This design was run with modified .lib files in place of the original ASAP7 PDK's. Gate delays, capacitances and power were changed (see the excerpt below), so these are not the results of the original ASAP7. The PDK's .lef, .gds and wire RC files are unchanged.

[config.mk]
export PLATFORM = asap7
export DESIGN_NAME = frame_scheduler_flat
export DESIGN_NICKNAME = d
export VERILOG_FILES = /design/src/rtl/frame_scheduler_if.sv /design/src/rtl/frame_scheduler.sv /design/src/flat_wrapper.sv
export SDC_FILE = /design/constraint.sdc
export NUM_CORES = 1
export LEC_CHECK = 0
export ABC_CLOCK_PERIOD_IN_PS = 275
export BUFFER_PORTS_ARGS = -buffer_cell BUFx2_ASAP7_75t_R
export CAP_MARGIN = 20
export CORE_ASPECT_RATIO = 1.4
export CORE_MARGIN = 2
export CORE_UTILIZATION = 40
export CORNER = TC
export CTS_CLUSTER_DIAMETER = 5
export DETAILED_ROUTE_END_ITERATION = 7
export GPL_TIMING_DRIVEN = 0
export MAX_ROUTING_LAYER = M5
export PLACE_DENSITY_LB_ADDON = 0.25
export SLEW_MARGIN = 20
export SYNTH_ARGS = -nofsm -noshare
export SYNTH_HDL_FRONTEND = slang
export SYNTH_SLANG_ARGS = --single-unit
export TC_NLDM_LIB_FILES = /design/modified/asap7sc7p5t_AO_RVT_TT_nldm_211120.lib /design/modified/asap7sc7p5t_INVBUF_RVT_TT_nldm_220122.lib /design/modified/asap7sc7p5t_OA_RVT_TT_nldm_211120.lib /design/modified/asap7sc7p5t_SIMPLE_RVT_TT_nldm_211120.lib /design/modified/asap7sc7p5t_SEQ_RVT_TT_nldm_220123.lib
export TNS_END_PERCENT = 5
[constraint.sdc]
# times in ps, capacitances in fF
create_clock -name Clk -period 275 [get_ports Clk]
set_clock_uncertainty 5 [all_clocks]
set_input_delay 55 -clock Clk [delete_from_list [all_inputs] [get_ports Clk]]
set_output_delay 55 -clock Clk [all_outputs]
set_load 1 [all_outputs]
[src/rtl/frame_scheduler_if.sv]
// rtl/frame_scheduler_if.sv - frame_scheduler handshake bundle (scheduler = master, output/render side = slave)
interface frame_scheduler_if #(
  parameter int CNT_W = 16
);
  logic             enable;
  logic             new_frame;
  logic             frame_tick;
  logic             render_start;
  logic             render_done;
  logic             render_ack;
  logic             buf_sel_display;
  logic             buf_sel_render;
  logic             render_busy;
  logic [CNT_W-1:0] dropped_frames;
  logic             timeout;

  modport master (
    input  enable, new_frame, render_done,
    output frame_tick, render_start, render_ack, buf_sel_display, buf_sel_render,
           render_busy, dropped_frames, timeout
  );

  modport slave (
    output enable, new_frame, render_done,
    input  frame_tick, render_start, render_ack, buf_sel_display, buf_sel_render,
           render_busy, dropped_frames, timeout
  );
endinterface

[src/rtl/frame_scheduler.sv]
// rtl/frame_scheduler.sv - per-frame tick/render/swap sequencer with overrun counter
// Optional render watchdog enabled by defining FRAME_SCHED_WATCHDOG_EN.
module frame_scheduler #(
  parameter int CNT_W = 16
`ifdef FRAME_SCHED_WATCHDOG_EN
  , parameter int TIMEOUT_FRAMES = 4
`endif
) (
  input  logic              Clk,
  input  logic              Reset_n,
  frame_scheduler_if.master bus
);

  typedef enum logic [2:0] {
    IDLE, TICK, START, RENDER, WAIT_VB, SWAP, ACKW
  } state_t;

  state_t           state, next_state;
  logic             frame_tick_q, render_start_q, render_ack_q, busy_q;
  logic             buf_disp_q, buf_rend_q;
  logic             frame_tick_d, render_start_d, render_ack_d, busy_d, buf_disp_d;
  logic [CNT_W-1:0] dropped_q;
  logic             drop_evt;
  logic             wd_fire;

  // A frame start that arrives while the render is still drawing is an overrun.
  assign drop_evt = (state == RENDER) && bus.new_frame && !bus.render_done;

`ifdef FRAME_SCHED_WATCHDOG_EN
  localparam int WD_W = $clog2(TIMEOUT_FRAMES + 1);

  logic [WD_W-1:0] wd_cnt;
  logic            timeout_q;

  assign wd_fire = drop_evt && (wd_cnt == WD_W'(TIMEOUT_FRAMES - 1));

  // Held at zero outside RENDER so every render starts with a fresh frame budget.
  always_ff @(posedge Clk) begin
    if (!Reset_n) begin
      wd_cnt    <= '0;
      timeout_q <= 1'b0;
    end else begin
      if (state != RENDER) begin
        wd_cnt <= '0;
      end else if (drop_evt) begin
        wd_cnt <= wd_cnt + 1'b1;
      end
      if (wd_fire) begin
        timeout_q <= 1'b1;
      end
    end
  end

  assign bus.timeout = timeout_q;
`else
  assign wd_fire     = 1'b0;
  assign bus.timeout = 1'b0;
`endif

  always_ff @(posedge Clk) begin
    if (!Reset_n) begin
      state          <= IDLE;
      frame_tick_q   <= 1'b0;
      render_start_q <= 1'b0;
      render_ack_q   <= 1'b0;
      busy_q         <= 1'b0;
      buf_disp_q     <= 1'b0;
      buf_rend_q     <= 1'b1;
    end else begin
      state          <= next_state;
      frame_tick_q   <= frame_tick_d;
      render_start_q <= render_start_d;
      render_ack_q   <= render_ack_d;
      busy_q         <= busy_d;
      buf_disp_q     <= buf_disp_d;
      buf_rend_q     <= ~buf_disp_d;
    end
  end

  always_comb begin
    next_state = state;
    case (state)
      IDLE:    if (bus.new_frame && bus.enable) next_state = TICK;
      TICK:    next_state = START;
      START:   next_state = RENDER;
      RENDER: begin
        if (bus.render_done && bus.new_frame) begin
          next_state = SWAP;
        end else if (bus.render_done) begin
          next_state = WAIT_VB;
        end else if (wd_fire) begin
          next_state = IDLE;
        end
      end
      WAIT_VB: if (bus.new_frame) next_state = SWAP;
      SWAP:    next_state = ACKW;
      ACKW:    if (!bus.render_done) next_state = bus.enable ? TICK : IDLE;
      default: next_state = IDLE;
    endcase
  end

  // Outputs are decoded from the upcoming state so they land in flops aligned with it.
  always_comb begin
    frame_tick_d   = (next_state == TICK);
    render_start_d = (next_state == START);
    render_ack_d   = (next_state == SWAP) || wd_fire;
    busy_d         = (next_state inside {TICK, START, RENDER, WAIT_VB});
    buf_disp_d     = (next_state == SWAP) ? ~buf_disp_q : buf_disp_q;
  end

  always_ff @(posedge Clk) begin
    if (!Reset_n) begin
      dropped_q <= '0;
    end else if (drop_evt && (dropped_q != {CNT_W{1'b1}})) begin
      dropped_q <= dropped_q + 1'b1;
    end
  end

  assign bus.frame_tick      = frame_tick_q;
  assign bus.render_start    = render_start_q;
  assign bus.render_ack      = render_ack_q;
  assign bus.render_busy     = busy_q;
  assign bus.buf_sel_display = buf_disp_q;
  assign bus.buf_sel_render  = buf_rend_q;
  assign bus.dropped_frames  = dropped_q;

endmodule

[src/flat_wrapper.sv]
// flat-port wrapper written by rule: the top's interface ports become plain ports
module frame_scheduler_flat 
#(
  parameter int CNT_W = 16

)
  (Clk, Reset_n, bus_enable, bus_new_frame, bus_render_done, bus_frame_tick, bus_render_start, bus_render_ack, bus_buf_sel_display, bus_buf_sel_render, bus_render_busy, bus_dropped_frames, bus_timeout);
  frame_scheduler_if #(.CNT_W(CNT_W)) bus_i ();
  input  logic Clk;
  input  logic Reset_n;
  input wire logic [$bits(bus_i.enable)-1:0] bus_enable;
  input wire logic [$bits(bus_i.new_frame)-1:0] bus_new_frame;
  input wire logic [$bits(bus_i.render_done)-1:0] bus_render_done;
  output wire logic [$bits(bus_i.frame_tick)-1:0] bus_frame_tick;
  output wire logic [$bits(bus_i.render_start)-1:0] bus_render_start;
  output wire logic [$bits(bus_i.render_ack)-1:0] bus_render_ack;
  output wire logic [$bits(bus_i.buf_sel_display)-1:0] bus_buf_sel_display;
  output wire logic [$bits(bus_i.buf_sel_render)-1:0] bus_buf_sel_render;
  output wire logic [$bits(bus_i.render_busy)-1:0] bus_render_busy;
  output wire logic [$bits(bus_i.dropped_frames)-1:0] bus_dropped_frames;
  output wire logic [$bits(bus_i.timeout)-1:0] bus_timeout;
  assign bus_i.enable = bus_enable;
  assign bus_i.new_frame = bus_new_frame;
  assign bus_i.render_done = bus_render_done;
  assign bus_frame_tick = bus_i.frame_tick;
  assign bus_render_start = bus_i.render_start;
  assign bus_render_ack = bus_i.render_ack;
  assign bus_buf_sel_display = bus_i.buf_sel_display;
  assign bus_buf_sel_render = bus_i.buf_sel_render;
  assign bus_render_busy = bus_i.render_busy;
  assign bus_dropped_frames = bus_i.dropped_frames;
  assign bus_timeout = bus_i.timeout;
  frame_scheduler #(.CNT_W(CNT_W)) u_core (.Clk(Clk), .Reset_n(Reset_n), .bus(bus_i));
endmodule
[asap7_excerpts/config.mk]
# From asap7/config.mk (excerpt)
# The design's config.mk overrides what is set with ?=.
export DONT_USE_CELLS          = *x1p*_ASAP7* *xp*_ASAP7*
export DONT_USE_CELLS          += SDF* ICG*
export PLACE_DENSITY ?= 0.60
export MIN_ROUTING_LAYER       ?= M2
export MIN_CLK_ROUTING_LAYER   ?= M4
export MAX_ROUTING_LAYER       ?= M7
[asap7_excerpts/tech.lef]
# From asap7/lef/asap7_tech_1x_201209.lef (excerpt)
LAYER M1
  TYPE ROUTING ;
  DIRECTION VERTICAL ;
  PITCH 0.036 ;
  WIDTH 0.018 ;
END M1
LAYER M2
  TYPE ROUTING ;
  DIRECTION HORIZONTAL ;
  WIDTH 0.018 ;
  PITCH 0.045 0.036 ;
END M2
LAYER M3
  TYPE ROUTING ;
  DIRECTION VERTICAL ;
  PITCH 0.036 ;
  WIDTH 0.018 ;
END M3
LAYER M4
  TYPE ROUTING ;
  DIRECTION HORIZONTAL ;
  PITCH 0.048 ;
  WIDTH 0.024 ;
END M4
LAYER M5
  TYPE ROUTING ;
  DIRECTION VERTICAL ;
  PITCH 0.048 ;
  WIDTH 0.024 ;
END M5
LAYER M6
  TYPE ROUTING ;
  DIRECTION HORIZONTAL ;
  PITCH 0.064 ;
  WIDTH 0.032 ;
END M6
LAYER M7
  TYPE ROUTING ;
  DIRECTION VERTICAL ;
  PITCH 0.064 ;
  WIDTH 0.032 ;
  TYPE ROUTING ;
  DIRECTION VERTICAL ;
END M7
# From asap7/lef/asap7sc7p5t_28_R_1x_220121a.lef (excerpt)
SITE asap7sc7p5t
  CLASS CORE ;
  SIZE 0.054 BY 0.270 ;
END asap7sc7p5t
[asap7_excerpts/setRC.tcl]
# From asap7/setRC.tcl (excerpt)
# kohm/um and fF/um, for estimates until the routed wires are extracted.
set_layer_rc -layer M2 -resistance 4.62311E-02 -capacitance 1.84542E-01
set_layer_rc -layer M3 -resistance 3.63251E-02 -capacitance 1.53955E-01
set_layer_rc -layer M4 -resistance 2.03083E-02 -capacitance 1.89434E-01
set_layer_rc -layer M5 -resistance 1.93005E-02 -capacitance 1.71593E-01
set_layer_rc -layer M6 -resistance 1.18619E-02 -capacitance 1.76146E-01
set_layer_rc -layer M7 -resistance 1.25311E-02 -capacitance 1.47030E-01
set_wire_rc -signal -resistance 3.23151E-02 -capacitance 1.73323E-01
set_wire_rc -clock -resistance 5.13971E-02 -capacitance 1.44549E-01
[asap7_excerpts/modified/cells.lib]
/* modified .lib (not the original values) */
/* Excerpt of the modified library that the flow read. It holds, for a selection of cell families,
   the type with the most total area after synthesis of run 1. It also covers part of the worst
   setup path after layout of run 1. Delay tables are given for some arcs of that path, cut to the
   rows and columns near its slews and loads. Where several tables fit an arc's edges, the slowest
   sets its delay; tables that set no delay on this path are left out. The other tables are samples,
   cut to their first index points. Units and nominal conditions, the same in each file, are given
   once. Everything else is left out. */
/* /design/modified/asap7sc7p5t_AO_RVT_TT_nldm_211120.lib (modified) */
library (asap7sc7p5t_AO_RVT_TT_nldm_211120) {
  delay_model : table_lookup;
  capacitive_load_unit (1,ff);
  leakage_power_unit : "1pW";
  time_unit : "1ps";
  voltage_unit : "1V";
  nom_voltage : 0.7;
  lu_table_template (delay_template_7x7_x1) {
    variable_1 : input_net_transition;
    variable_2 : total_output_net_capacitance;
  }
  cell (AO21x1_ASAP7_75t_R) {
    area : 0.08748;
    leakage_power () {
      value : 101.92;
    }
    pin (Y) {
      direction : output;
      function : "(A1 * A2) + (B)";
      timing () {
        related_pin : "A2";
        timing_sense : positive_unate;
        timing_type : combinational;
        cell_rise (delay_template_7x7_x1) {
          index_1 ("5, 10, 20, 40");
          index_2 ("0.72, 1.44");
          values ( \
            "15.6275, 18.6977", \
            "17.0462, 20.1101", \
            "19.7375, 22.7903", \
            "23.4677, 26.6011" \
          );
        }
      }
    }
    pin (A1) {
      direction : input;
      capacitance : 0.717272;
    }
    pin (A2) {
      direction : input;
      capacitance : 0.735326;
    }
    pin (B) {
      direction : input;
      capacitance : 0.736251;
    }
  }
}
/* /design/modified/asap7sc7p5t_INVBUF_RVT_TT_nldm_220122.lib (modified) */
library (asap7sc7p5t_INVBUF_RVT_TT_nldm_211120) {
  lu_table_template (delay_template_7x7_x1) {
    variable_1 : input_net_transition;
    variable_2 : total_output_net_capacitance;
  }
  cell (BUFx2_ASAP7_75t_R) {
    area : 0.0729;
    leakage_power () {
      value : 129.605;
    }
    pin (Y) {
      direction : output;
      function : "A";
    }
    pin (A) {
      direction : input;
      capacitance : 0.587707;
    }
  }
  cell (BUFx6f_ASAP7_75t_R) {
    area : 0.1458;
    pin (Y) {
      direction : output;
      function : "A";
      timing () {
        related_pin : "A";
        timing_sense : positive_unate;
        timing_type : combinational;
        cell_rise (delay_template_7x7_x1) {
          index_1 ("20, 40");
          index_2 ("2.88, 5.76");
          values ( \
            "26.8267, 30.0998", \
            "33.606, 36.9794" \
          );
        }
      }
    }
    pin (A) {
      direction : input;
      capacitance : 1.32316;
    }
  }
  cell (INVx1_ASAP7_75t_R) {
    area : 0.04374;
    leakage_power () {
      value : 47.5777;
    }
    pin (Y) {
      direction : output;
      function : "!A";
    }
    pin (A) {
      direction : input;
      capacitance : 0.836903;
    }
  }
  cell (INVx4_ASAP7_75t_R) {
    area : 0.08748;
    pin (Y) {
      direction : output;
      function : "!A";
      timing () {
        related_pin : "A";
        timing_sense : negative_unate;
        timing_type : combinational;
        cell_rise (delay_template_7x7_x1) {
          index_1 ("10, 20, 40");
          index_2 ("2.88, 5.76");
          values ( \
            "9.79463, 13.224", \
            "13.0357, 17.491", \
            "17.508, 23.6416" \
          );
        }
      }
    }
    pin (A) {
      direction : input;
      capacitance : 3.15421;
    }
  }
}
/* /design/modified/asap7sc7p5t_OA_RVT_TT_nldm_211120.lib (modified) */
library (asap7sc7p5t_OA_RVT_TT_nldm_211120) {
  lu_table_template (delay_template_7x7_x1) {
    variable_1 : input_net_transition;
    variable_2 : total_output_net_capacitance;
  }
  cell (OA211x2_ASAP7_75t_R) {
    area : 0.11664;
    pin (Y) {
      direction : output;
      function : "(A1 * B * C) + (A2 * B * C)";
      timing () {
        related_pin : "B";
        timing_sense : positive_unate;
        timing_type : combinational;
        when : "(A1 * !A2 * C)";
        cell_rise (delay_template_7x7_x1) {
          index_1 ("10, 20");
          index_2 ("1.44, 2.88");
          values ( \
            "19.7117, 22.6111", \
            "21.386, 24.284" \
          );
        }
      }
    }
    pin (A1) {
      direction : input;
      capacitance : 0.707733;
    }
    pin (A2) {
      direction : input;
      capacitance : 0.749517;
    }
    pin (B) {
      direction : input;
      capacitance : 0.571027;
    }
    pin (C) {
      direction : input;
      capacitance : 0.586458;
    }
  }
  cell (OA21x2_ASAP7_75t_R) {
    area : 0.10206;
    leakage_power () {
      value : 250.729;
    }
    pin (Y) {
      direction : output;
      function : "(A1 * B) + (A2 * B)";
    }
    pin (A1) {
      direction : input;
      capacitance : 0.804292;
    }
    pin (A2) {
      direction : input;
      capacitance : 0.848092;
    }
    pin (B) {
      direction : input;
      capacitance : 0.830348;
    }
  }
}
/* /design/modified/asap7sc7p5t_SIMPLE_RVT_TT_nldm_211120.lib (modified) */
library (asap7sc7p5t_SIMPLE_RVT_TT_nldm_211120) {
  lu_table_template (delay_template_7x7_x1) {
    variable_1 : input_net_transition;
    variable_2 : total_output_net_capacitance;
  }
  power_lut_template (power_template_7x7_x1) {
    variable_1 : input_transition_time;
    variable_2 : total_output_net_capacitance;
  }
  cell (AND2x2_ASAP7_75t_R) {
    area : 0.08748;
    leakage_power () {
      value : 145.292;
    }
    pin (Y) {
      direction : output;
      function : "(A * B)";
      internal_power () {
        related_pin : "B";
        rise_power (power_template_7x7_x1) {
          index_1 ("5, 10");
          index_2 ("1.44, 2.88");
          values ( \
            "0.189105, 0.197666", \
            "0.185452, 0.193919" \
          );
        }
      }
    }
    pin (A) {
      direction : input;
      capacitance : 0.594491;
    }
    pin (B) {
      direction : input;
      capacitance : 0.647376;
    }
  }
  cell (AND5x2_ASAP7_75t_R) {
    area : 0.2916;
    pin (Y) {
      direction : output;
      function : "(A * B * C * D * E)";
      timing () {
        related_pin : "C";
        timing_sense : positive_unate;
        timing_type : combinational;
        cell_rise (delay_template_7x7_x1) {
          index_1 ("5, 10");
          index_2 ("5.76, 11.52");
          values ( \
            "41.5585, 52.978", \
            "42.6591, 54.0798" \
          );
        }
      }
    }
    pin (A) {
      direction : input;
      capacitance : 1.22682;
    }
    pin (B) {
      direction : input;
      capacitance : 1.16723;
    }
    pin (C) {
      direction : input;
      capacitance : 1.20272;
    }
    pin (D) {
      direction : input;
      capacitance : 1.16557;
    }
    pin (E) {
      direction : input;
      capacitance : 1.14997;
    }
  }
  cell (NAND3x1_ASAP7_75t_R) {
    area : 0.16038;
    leakage_power () {
      value : 90.0792;
    }
    pin (Y) {
      direction : output;
      function : "(!A) + (!B) + (!C)";
      timing () {
        related_pin : "A";
        timing_sense : negative_unate;
        timing_type : combinational;
        cell_rise (delay_template_7x7_x1) {
          index_1 ("5, 10");
          index_2 ("0.72, 1.44");
          values ( \
            "7.28974, 9.684", \
            "8.51872, 10.9267" \
          );
        }
      }
    }
    pin (A) {
      direction : input;
      capacitance : 1.61698;
    }
    pin (B) {
      direction : input;
      capacitance : 1.57541;
    }
    pin (C) {
      direction : input;
      capacitance : 1.51;
    }
  }
  cell (NOR2x1_ASAP7_75t_R) {
    area : 0.08748;
    leakage_power () {
      value : 107.502;
    }
    pin (Y) {
      direction : output;
      function : "(!A * !B)";
      timing () {
        related_pin : "A";
        timing_sense : negative_unate;
        timing_type : combinational;
        cell_rise (delay_template_7x7_x1) {
          index_1 ("5, 10");
          index_2 ("0.72, 1.44");
          values ( \
            "9.49606, 12.3667", \
            "11.0345, 13.9278" \
          );
        }
      }
    }
    pin (A) {
      direction : input;
      capacitance : 1.2517;
    }
    pin (B) {
      direction : input;
      capacitance : 1.27147;
    }
  }
  cell (OR4x1_ASAP7_75t_R) {
    area : 0.10206;
    leakage_power () {
      value : 73.7263;
    }
    pin (Y) {
      direction : output;
      function : "(A) + (B) + (C) + (D)";
      timing () {
        related_pin : "A";
        timing_sense : positive_unate;
        timing_type : combinational;
        cell_rise (delay_template_7x7_x1) {
          index_1 ("5, 10, 20");
          index_2 ("0.72, 1.44, 2.88");
          values ( \
            "10.3923, 12.7529, 17.2366", \
            "11.6974, 14.0468, 18.5347", \
            "13.9419, 16.2927, 20.7864" \
          );
        }
      }
    }
    pin (A) {
      direction : input;
      capacitance : 0.846568;
    }
    pin (B) {
      direction : input;
      capacitance : 0.783634;
    }
    pin (C) {
      direction : input;
      capacitance : 0.777843;
    }
    pin (D) {
      direction : input;
      capacitance : 0.805469;
    }
  }
  cell (TIELOx1_ASAP7_75t_R) {
    area : 0.04374;
    leakage_power () {
      value : 1.29136;
    }
    pin (L) {
      direction : output;
      function : "0";
    }
  }
  cell (XNOR2x2_ASAP7_75t_R) {
    area : 0.16038;
    leakage_power () {
      value : 179.768;
    }
    pin (Y) {
      direction : output;
      function : "(A * B) + (!A * !B)";
      timing () {
        related_pin : "A";
        timing_sense : positive_unate;
        timing_type : combinational;
        when : "B";
        cell_rise (delay_template_7x7_x1) {
          index_1 ("5, 10, 20");
          index_2 ("1.44, 2.88, 5.76");
          values ( \
            "16.9815, 19.8474, 24.769", \
            "17.8769, 20.7424, 25.665", \
            "19.6202, 22.4762, 27.3805" \
          );
        }
      }
      internal_power () {
        related_pin : "B";
        when : "!A";
        rise_power (power_template_7x7_x1) {
          index_1 ("5, 10");
          index_2 ("1.44, 2.88");
          values ( \
            "0.323196, 0.328369", \
            "0.320583, 0.325542" \
          );
        }
      }
    }
    pin (A) {
      direction : input;
      capacitance : 1.02129;
    }
    pin (B) {
      direction : input;
      capacitance : 0.987365;
    }
  }
}
/* /design/modified/asap7sc7p5t_SEQ_RVT_TT_nldm_220123.lib (modified) */
library (asap7sc7p5t_SEQ_RVT_TT_nldm_220123) {
  lu_table_template (delay_template_7x7) {
    variable_1 : input_net_transition;
    variable_2 : total_output_net_capacitance;
  }
  power_lut_template (passive_power_template_7x1) {
    variable_1 : input_transition_time;
  }
  cell (DFFHQNx1_ASAP7_75t_R) {
    area : 0.2916;
    leakage_power () {
      value : 243.521;
    }
    pin (QN) {
      direction : output;
      function : "IQN";
      timing () {
        related_pin : "CLK";
        timing_sense : non_unate;
        timing_type : rising_edge;
        cell_fall (delay_template_7x7) {
          index_1 ("20, 40, 80, 160");
          index_2 ("0.72, 1.44");
          values ( \
            "65.0246, 71.7748", \
            "72.2971, 79.0369", \
            "82.2403, 89.017", \
            "95.7448, 102.477" \
          );
        }
      }
    }
    pin (CLK) {
      direction : input;
      capacitance : 0.512715;
      internal_power () {
        when : "(!D * !QN)";
        fall_power (passive_power_template_7x1) {
          index_1 ("5, 10, 20");
          values ( \
            "0.395948, 0.393579, 0.389509" \
          );
        }
      }
    }
    pin (D) {
      direction : input;
      capacitance : 0.603528;
    }
    ff (IQN,IQNN) {
      clocked_on : "CLK";
      next_state : "!D";
    }
  }
}
(results with the modified .lib)
### Use of the excerpt's cells after synthesis of run 1

Instances and area
* DFFHQNx1: count 25, area 7.290 um2
* XNOR2x2: count 8, area 1.283 um2
* AND2x2: count 14, area 1.225 um2
* INVx1: count 26, area 1.137 um2
* NAND3x1: count 4, area 0.642 um2
* OA21x2: count 6, area 0.612 um2
* OR4x1: count 6, area 0.612 um2
* OA211x2: count 5, area 0.583 um2
* AO21x1: count 6, area 0.525 um2
* NOR2x1: count 4, area 0.350 um2
* AND5x2: count 1, area 0.292 um2
* BUFx2: count 4, area 0.292 um2
* BUFx6f: count 2, area 0.292 um2
* TIELOx1: count 1, area 0.044 um2
* types not in the excerpt (18): count 47, area 4.972 um2
* total: count 159, area 20.150 um2

### Worst setup path after layout of run 1, arc by arc

Extracted parasitics: loads include the wires, and delays are computed at the effective capacitance, not at the whole load.

* kind: register to register
* launch clock arrival: 73.0 ps

Arcs
* DFFHQNx1: pins CLK to QN, transitions rise to fall, wire delay to the input 0.0 ps, input transition 65.3 ps, fanout 1, output load 1.41 fF, cell delay 85.0 ps
* BUFx6f: pins A to Y, transitions fall to fall, wire delay to the input 0.1 ps, input transition 31.8 ps, fanout 2, output load 3.97 fF, cell delay 34.8 ps
* INVx4: pins A to Y, transitions fall to rise, wire delay to the input 0.4 ps, input transition 13.6 ps, fanout 2, output load 2.08 fF, cell delay 9.9 ps
* AND5x2: pins C to Y, transitions rise to rise, wire delay to the input 0.1 ps, input transition 10.0 ps, fanout 3, output load 5.30 fF, cell delay 41.6 ps
* BUFx6f: pins A to Y, transitions rise to rise, wire delay to the input 0.1 ps, input transition 29.4 ps, fanout 3, output load 3.22 fF, cell delay 30.3 ps
* AND5x2: pins E to Y, transitions rise to rise, wire delay to the input 0.6 ps, input transition 13.4 ps, fanout 2, output load 2.11 fF, cell delay 37.5 ps
* AO21x1: pins A2 to Y, transitions rise to rise, wire delay to the input 0.3 ps, input transition 17.1 ps, fanout 1, output load 0.75 fF, cell delay 19.1 ps
* OA211x2: pins B to Y, transitions rise to rise, wire delay to the input 0.1 ps, input transition 10.7 ps, fanout 1, output load 0.70 fF, cell delay 18.3 ps

* arrival: 351.1 ps
* data required time: 329.2 ps
* path slack: -21.9 ps

(results with the modified .lib)
==> impl_metrics.tcl, run 1 <==
set metrics [dict create \
    gp_congestion 0.531 \
    pin_count 28 \
    grt_pass1_wl_um 625 \
    drc_errors 0 \
    ys_top_cells_by_count "26 x INVx1, 25 x DFFHQNx1, 14 x AND2x2, 9 x AND4x1, 8 x XNOR2x2" \
    synth_cell_types 32 \
    async_reset_ff_share_pct 0 \
    die_h_um 12.4 \
    max_freq_mhz 3370 \
    ys_warn_count 1 \
    grt_pass1_vias 1408 \
    dr.max_layer_used "M5" \
    regToRegSetupSlack_ps -22 \
    port_buffers 25 \
    start_kind "flop" \
    drt-total-wl_um 408 \
    grt_max_degree 15 \
    n_antenna_cell 0 \
    syn_avg_cell_area_um2 0.127 \
    instances_no_fill 272 \
    postRouteAntennaNets 0 \
    track_usage_pct 5.01 \
    crit_arrival_ps 351 \
    design.core.area_um2 48.1 \
    synth_ff_type "DFFHQNx1" \
    tns_ps -427 \
    dr.pass1.iters 3 \
    dpl.hpwl_um 296 \
    cts_tree "done" \
    cts_buffers 3 \
    synth_top_area_share_pct 36.2 \
    path_clk_slew_ps 65 \
    clk_latency_ps 73 \
    drive_gt1_share_pct 51.9 \
    drtIter0Drc 60 \
    initial_core_util_pct 41.9 \
    dp.cells 244 \
    die-area_um2 124 \
    ys_seq_area_share_pct 36.2 \
    vias 1497 \
    wl_per_cell_um 1.50 \
    vias_per_cell 5.50 \
    clockBufferDepth 2 \
    utilization_pct 56.0 \
    root_buffer "BUFx2" \
    post-route-period-util_pct 108 \
    worst_hold_path_type "input pin to flop" \
    critPathRequiredTime_ps 329 \
    rsz0062_at_grt "true" \
    nNetsFinal 218 \
    fin_ws_ps -21.9 \
    powerDensity_nw_per_um2 7130 \
    gr-total-overflow 0 \
    yosysTopAreaCell "DFFHQNx1" \
    htreeDepth 1 \
    fin_crit_ps 297 \
    cts_sinks 25 \
    status "complete, but fails checks" \
    power.leakage_nw 29.3 \
    placed_cell_area_um2 23.7 \
    critPathSlowestCell "DFFHQNx1" \
    m4WireLength_um 22 \
    critPathKind "flop to flop" \
    wl_m2_um 147 \
    stdcell_area_um2 27.0 \
    synth_cells 159 \
    fp.dieW_um 10.0 \
    syn_nets 164 \
    final_max_slew_viol_count 0 \
    setup_violations 32 \
    tightest_slew_ps 101 \
    peakVddDrop_v 0.00211 \
    wl_m3_um 225 \
    crit_chain "BUFx6f > INVx4 > AND5x2 > BUFx6f > AND5x2 > AO21x1 > OA211x2" \
    cp_max_fo 3 \
    drv_cap 0 \
    violations "setup timing" \
    syn_area_um2 20.2 \
    crit_path_end_kind "flop" \
    hold_violations 0 \
    syn_to_final_growth_pct 33.8 \
    row_count 30 \
    synthTopCellsByArea "DFFHQNx1 36%, XNOR2x2 6.4%, AND2x2 6.1%, INVx1 5.6%, AND4x1 4.6%" \
    ys_ff_latch 25 \
    slew_headroom_pct 68.5 \
    yosysMostFrequentCell "INVx1" \
    critPathMaxStageDelay_ps 85 \
]
==> placed cells by master, fill, tap and decap left out, drive strengths merged <==
cell     n
AND4     9
NOR3     1
OA21     6
NAND2    6
NAND3    4
AOI211   2
OA211    5
DFFHQN  25
OAI21    3
AO21     6
AND2    14
OR2      2
OR4      7
TIELO    1
AOI21    4
OR3      4
BUF     59
INV     31
XNOR2    8
AND5     3
NOR2     5
AND3     6
OR5      1
==> worst max-delay path: cells and delay by family, from the launching register on <==
kind	cells	cell delay, ps
DFF	1	85
and+or+nand+nor	2	79
buffers and inverters	3	75
AOI/OAI and AO/OA	2	37
==> timing repair <==
| action | 4_1_cts | 5_1_grt |
|---|---|---|
| hold endpoints to repair | 0 | 1 |
| cloned | 1 | 1 |
| gates resized for setup | 28 | 8 |
| hold buffers | 0 | 1 |
| pin swaps | 9 | 5 |
| endpoints found under the setup margin | 37 | 36 |
| setup buffers | 16 | 6 |
==> stage by stage <==
step	setup slack (ps)	total power, W	hold WS [ps]
2_1_floorplan	-19.0	0.000128	67.0
3_3_place_gp	-30.9	0.000137	69.1
3_5_place_dp	-29.6	0.000137	69.9
4_1_cts	-19.9	0.000191	1.08
5_1_grt	-28.2	0.000199	7.86
6_report	-21.9	0.000192	10.4
==> cell type report <==
cell class	instances	area, um2
Inverter	30	1.49
Sequential cell	25	7.30
Buffer	7	0.919
Multi-Input combinational cell	96	10.8
Clock buffer	3	0.219
Tie cell	1	0.0437
Clock inverter	1	0.0583
Timing Repair Buffer	49	4.39
Fill cell	254	21.2
Tap cell	60	1.75
==> metal layers <==
metal	vias up	GRT usage, %
M3	63	8.66
M5	0	1.25
M1	635	-
M6	0	-
M2	782	7.22
M4	17	1.34
M7	-	-
==> flip-flops by register name (all words and copies together) (netlist names) <==
register / flops
u_core.bus.buf_sel_render: 1
u_core.bus.frame_tick: 1
u_core.bus.render_start: 1
u_core.bus.render_ack: 1
u_core.bus.dropped_frames: 16
u_core.bus.render_busy: 1
u_core.bus.buf_sel_display: 1
u_core.state: 3
==> where the power goes <==
group	total [W]	internal [W]	switching [W]
logic	0.0000607	0.0000290	0.0000317
registers	0.0000820	0.0000796	0.00000237
clock network	0.0000496	0.0000136	0.0000360
total	0.000192	0.000122	0.0000701
==> cells by family after synthesis <==
| logic type | after synthesis | synth area share [%] |
|---|---|---|
| buf+inv | 38 | 11.7 |
| flops | 25 | 36.2 |
| xor+xnor | 8 | 6.37 |
| compound gates | 26 | 14.3 |
| simple gates | 61 | 31.2 |
| other cells | 1 | 0.217 |
==> worst paths after layout <==
| kind | cells after the start | startpoint | end |
|---|---|---|---|
| worst min-delay path | 3 | bus_render_done | u_core.state[1] |
| worst min register to register | 2 | u_core.bus.dropped_frames[14] | u_core.bus.dropped_frames[14] |
| worst max-delay path | 7 | u_core.state[0] | u_core.bus.dropped_frames[8] |
| worst max register to register | 7 | u_core.state[0] | u_core.bus.dropped_frames[8] |
Power figures use the tool's default switching activity.
==> inputs of run 2 (changes only) <==
ABC_CLOCK_PERIOD_IN_PS = 240   (was 275)
clock period = 240 ps   (was 275 ps; I/O delays follow)
(results with the modified .lib)
==> run 2 against run 1 <==
Net effect: the run still ends with setup timing unresolved; non-clock buffer count down 6; combinational power up 12%; sequential share of layout area up 0.96 points; maximum frequency up 0.48%; first-iteration DRC count down 8.3%; clock power up 13%; die area unchanged; flip-flop and latch count unchanged; routed wire length down 6.6%; total power up 13%; global-route usage about the same; largest cell class unchanged; largest power group unchanged; highest routed layer unchanged.
==> impl_metrics.tcl, run 2 (synthesis results as in run 1) <==
set metrics [dict create \
    utilization_pct 54.1 \
    crit_chain "BUFx6f > INVx5 > AND5x2 > BUFx12f > AND4x1 > AO21x1 > AND3x2" \
    post-route-period-util_pct 123 \
    cts_buffers 3 \
    wl_m3_um 203 \
    hold_path.startpoint "bus_render_done" \
    instances_no_fill 265 \
    vias_per_cell 5.47 \
    pwr-share-comb_pct 31.3 \
    clk_latency_ps 73 \
    root_buffer "BUFx2" \
    pin_count 28 \
    path_buf_inv 3 \
    grt_pass1_wl_um 620 \
    clockBufferDepth 2 \
    critPathRequiredTime_ps 296 \
    peakVddDrop_v 0.00242 \
    pwr-share-clk_pct 25.7 \
    final_common_cell "BUFx3" \
    cp_max_fo 5 \
    final_max_slew_viol_count 0 \
    nNetsFinal 211 \
    rr_startpoint "u_core.state[1]" \
    fin_ws_ps -55.5 \
    status "complete, but fails checks" \
    m4WireLength_um 24 \
    path_clk_slew_ps 61 \
    p_sw_share_pct 36.3 \
    wl_m2_um 138 \
    drv_cap 0 \
    track_usage_pct 4.98 \
    drc_errors 0 \
    powerDensity_nw_per_um2 8380 \
    r2r-end "u_core.bus.dropped_frames[13]" \
    wl_per_cell_um 1.44 \
    dpl.hpwl_um 296 \
    min_delay_path_depth 3 \
    min_to "u_core.state[1]" \
    dr.pass1.iters 2 \
    port_buffers 25 \
    slew_headroom_pct 68.5 \
    die-area_um2 124 \
    cp.depth 7 \
    finalPower_w 0.000218 \
    grt_pass1_vias 1408 \
    grt_max_degree 15 \
    intPower_w 0.000139 \
    setup_violations 45 \
    crit_path_end_kind "flop" \
    drt-total-wl_um 381 \
    worst_hold_path_type "input pin to flop" \
    p_sw_w 0.0000792 \
    row_count 30 \
    drtIter0Drc 55 \
    critPathMaxStageDelay_ps 84 \
    power.leakage_nw 27.6 \
    design.core.area_um2 48.1 \
    critPathSlowestCell "DFFHQNx1" \
    ff2ff_path_depth 7 \
    hold_violations 0 \
    fp.dieW_um 10.0 \
    start_kind "flop" \
    max_freq_mhz 3380 \
    final_cell_mix "39 x BUFx3, 25 x INVx1, 24 x DFFHQNx1, 14 x AND2x2, 10 x BUFx2" \
    crit_family "simple AND/OR/NAND/NOR gates" \
    crit_arrival_ps 351 \
    rsz0062_at_grt "true" \
    cts_tree "done" \
    tightest_slew_ps 101 \
    die_h_um 12.4 \
    dp.cells 244 \
    gr-total-overflow 0 \
    n_antenna_cell 0 \
    violations "setup timing" \
    initial_core_util_pct 41.9 \
    postRouteAntennaNets 0 \
    htreeDepth 1 \
    regToRegSetupSlack_ps -55 \
    critPathKind "flop to flop" \
    seq_power_share_pct 43.0 \
    cts_sinks 25 \
    dr.max_layer_used "M5" \
    syn_to_final_growth_pct 29.2 \
    drive_gt1_share_pct 48.8 \
    fin_crit_ps 295 \
    vias 1450 \
    gp_congestion 0.531 \
    largest_reg_flops 16 \
]
-- run 2: cell types whose count changed in the layout (fill, tap and decap cells not counted), moves of 2 or more --
cell and change:
BUFx2 -5, BUFx6f -3, BUFx3 +4, BUFx4f -2
-- run 2: layer usage --
metal  GRT usage (%)  up-vias
M2              7.19      743
M1                 -      618
M3              8.56       72
M6                 -        0
M5              1.28        0
M4              1.34       17
M7                 -        -
-- run 2: worst register-to-register path, stage delays in order, from the launching register on --
cell and delay, ps:
DFFHQNx1 84, BUFx6f 36, INVx5 11, AND5x2 42
BUFx12f 32, AND4x1 32, AO21x1 20, AND3x2 24
-- run 2: layout make-up --
type | count | area, um2
Timing Repair Buffer | 43 | 3.76
Fill cell | 253 | 22.1
Inverter | 30 | 1.46
Clock buffer | 3 | 0.219
Tap cell | 60 | 1.75
Buffer | 7 | 0.860
Tie cell | 1 | 0.0437
Clock inverter | 1 | 0.0583
Sequential cell | 25 | 7.30
Multi-Input combinational cell | 95 | 10.6
-- run 2: worst max-delay path by stage --
stage | startpoint | to | slack [ps]
2_1_floorplan | u_core.state[1] | u_core.bus.dropped_frames[13] | -54
3_3_place_gp | u_core.state[0] | u_core.bus.dropped_frames[13] | -66
3_5_place_dp | u_core.state[0] | u_core.bus.dropped_frames[13] | -65
4_1_cts | u_core.state[1] | u_core.bus.dropped_frames[13] | -56
5_1_grt | u_core.state[1] | u_core.bus.dropped_frames[13] | -62
6_report | u_core.state[1] | u_core.bus.dropped_frames[13] | -55
-- run 2: through the flow --
| step | hold WS (ps) | instance area, um2 | TNS, ps | worst slack (ps) |
|---|---|---|---|---|
| finish | 4.36 | 26.0 | -1589 | -55.5 |
| global route | 0.411 | 26.0 | -1971 | -62.3 |
| CTS | 2.73 | 25.9 | -1626 | -55.5 |
| detailed placement | 69.9 | 23.7 | -1057 | -64.6 |
| global placement | 69.1 | 23.7 | -1037 | -65.9 |
| floorplan | 61.9 | 20.1 | -765 | -54.0 |
-- run 2: what timing repair did --
item,in CTS,in global routing
hold endpoints to repair,4,0
setup endpoints to repair,45,45
setup buffers,15,1
hold buffers,1,0
resized for setup,30,1
cloned,1,0
pin swaps,12,3
-- run 2: power groups by stage --
| stage | logic [W] | clock network, W | registers (W) |
|---|---|---|---|
| floorplan | 0.0000494 | 0 | 0.0000976 |
| global placement | 0.0000594 | 0 | 0.0000978 |
| detailed placement | 0.0000598 | 0 | 0.0000977 |
| CTS | 0.0000688 | 0.0000572 | 0.0000940 |
| global route | 0.0000714 | 0.0000609 | 0.0000942 |
| finish | 0.0000682 | 0.0000561 | 0.0000939 |
==> inputs of run 3 (changes only) <==
SETUP_SLACK_MARGIN = 30.0   (was unset)
(results with the modified .lib)
==> run 3 against run 2 <==
Net effect: the flow still finishes with violations (setup timing); core utilization is 0.45 points higher; non-clock buffer count is 2 higher; sequential power hardly changed; sequential share of layout area is 0.23 points lower; clock-buffer cell count stayed put; clock power hardly changed; register-to-register slack hardly changed; final cell count is 0.75% higher; worst setup slack worse by 0.25 ps; total power is 0.11% higher.
==> impl_metrics.tcl, run 3 (synthesis results as in run 1) <==
set metrics [dict create \
    status "complete, but fails checks" \
    violations "setup timing" \
    htreeDepth 1 \
    nNetsFinal 213 \
    hold_path.startpoint "bus_render_done" \
    die-area_um2 124 \
    final_cell_mix "40 x BUFx3, 25 x INVx1, 24 x DFFHQNx1, 14 x AND2x2, 10 x BUFx2" \
    instances_no_fill 267 \
    drt-total-wl_um 385 \
    grt_pass1_vias 1415 \
    peakVddDrop_v 0.00242 \
    largest_reg_flops 16 \
    powerDensity_nw_per_um2 8320 \
    row_count 30 \
    drtIter0Drc 61 \
    crit_family "simple AND/OR/NAND/NOR gates" \
    crit_path_end_kind "flop" \
    design.core.area_um2 48.1 \
    p_sw_share_pct 36.3 \
    utilization_pct 54.6 \
    pin_count 28 \
    port_buffers 25 \
    dpl.hpwl_um 296 \
    clk_latency_ps 73 \
    initial_core_util_pct 41.9 \
    track_usage_pct 5.01 \
    worst_hold_path_type "input pin to flop" \
    cts_buffers 3 \
    critPathKind "flop to flop" \
    cts_sinks 25 \
    clockBufferDepth 2 \
    crit_arrival_ps 351 \
    n_antenna_cell 0 \
    critPathSlowestCell "DFFHQNx1" \
    die_h_um 12.4 \
    fin_ws_ps -55.7 \
    drc_errors 0 \
    gr-total-overflow 0 \
    final_max_slew_viol_count 0 \
    drive_gt1_share_pct 48.8 \
    intPower_w 0.000139 \
    power.leakage_nw 28.2 \
    post-route-period-util_pct 123 \
    fin_crit_ps 296 \
    wl_m3_um 208 \
    grt_max_degree 15 \
    postRouteAntennaNets 0 \
    dp.cells 244 \
    grt_pass1_wl_um 624 \
    slew_headroom_pct 68.4 \
    wl_per_cell_um 1.44 \
    final_common_cell "BUFx3" \
    cp_max_fo 5 \
    critPathMaxStageDelay_ps 84 \
    pwr-share-clk_pct 25.7 \
    p_sw_w 0.0000794 \
    start_kind "flop" \
    preCtsSetupSlack_ps -64.6 \
    gp_congestion 0.531 \
    m4WireLength_um 25 \
    wl_m2_um 137 \
    syn_to_final_growth_pct 30.3 \
    root_buffer "BUFx2" \
    dr.pass1.iters 4 \
    crit_chain "BUFx6f > INVx5 > AND5x2 > BUFx12f > AND4x1 > AO21x1 > AND3x2" \
    fp.dieW_um 10.0 \
    startpoint "u_core.state[1]" \
    setup_violations 45 \
    rsz0062_at_grt "true" \
    critPathRequiredTime_ps 296 \
    hold_ws_ps 3.98 \
    vias_per_cell 5.58 \
    tightest_slew_ps 101 \
    cts_tree "done" \
    vias 1490 \
    hold_violations 0 \
    path_clk_slew_ps 61 \
    max_freq_mhz 3380 \
    drv_cap 0 \
    seq_power_share_pct 43.0 \
    path_buf_inv 3 \
    pwr-share-comb_pct 31.3 \
    rr_startpoint "u_core.state[1]" \
]
run 3: cell types whose count changed in the layout (fill, tap and decap cells not counted), sizes merged:
cell,before,now
BUF,53,55
run 3: worst reg2reg max path, stage delays in order (launching register included):
cell and delay [ps]:
DFFHQNx1 84, BUFx6f 36, INVx5 11, AND5x2 42
BUFx12f 33, AND4x1 32, AO21x1 20, AND3x2 24
run 3: final timing paths:
kind	to	slack, ps	cells after the start
worst max register to register	u_core.bus.dropped_frames[13]	-56	7
worst min-delay path	u_core.state[1]	4	3
worst min register to register	u_core.bus.dropped_frames[15]	69	1
worst max-delay path	u_core.bus.dropped_frames[13]	-56	7
run 3: final cells by class:
class / count / area, um2
buffer: 8 / 1.01
clock inverter: 1 / 0.0583
tie: 1 / 0.0437
sequential: 25 / 7.30
timing repair buffer: 44 / 3.85
fill: 252 / 21.9
multi-input combinational: 95 / 10.6
inverter: 30 / 1.46
tap: 60 / 1.75
clock buffer: 3 / 0.219
run 3: stage by stage:
| step | cell area (um2) | total power (W) | setup TNS (ps) |
|---|---|---|---|
| 6_report | 26.3 | 0.000219 | -1619 |
| 5_1_grt | 26.3 | 0.000227 | -1998 |
| 4_1_cts | 26.2 | 0.000220 | -1649 |
| 3_5_place_dp | 23.7 | 0.000157 | -1057 |
| 3_3_place_gp | 23.7 | 0.000157 | -1037 |
| 2_1_floorplan | 20.1 | 0.000147 | -765 |
run 3: power groups by stage:
stage	combinational (W)	clock (W)	sequential, W
4_1_cts	0.0000688	0.0000572	0.0000940
2_1_floorplan	0.0000494	0	0.0000976
6_report	0.0000684	0.0000562	0.0000939
5_1_grt	0.0000714	0.0000609	0.0000943
3_5_place_dp	0.0000598	0	0.0000977
3_3_place_gp	0.0000594	0	0.0000978
run 3: metal layers:
layer  share of wire, %  vias up  track usage (%)
M6                    0        0                -
M3                   54       73             8.59
M2                   36      778             7.28
M4                  6.5       17             1.34
M7                    0        -                -
M5                  3.4        0             1.28
M1                    -      622                -
run 3: repair_timing:
action                                  CTS  global route
endpoints found under the setup margin   46            46
pin swaps                                10             1
gates cloned                              1             0
hold endpoints to repair                  4             0
setup buffers                            16             1
gates resized for setup                  31             1
hold buffers                              1             0
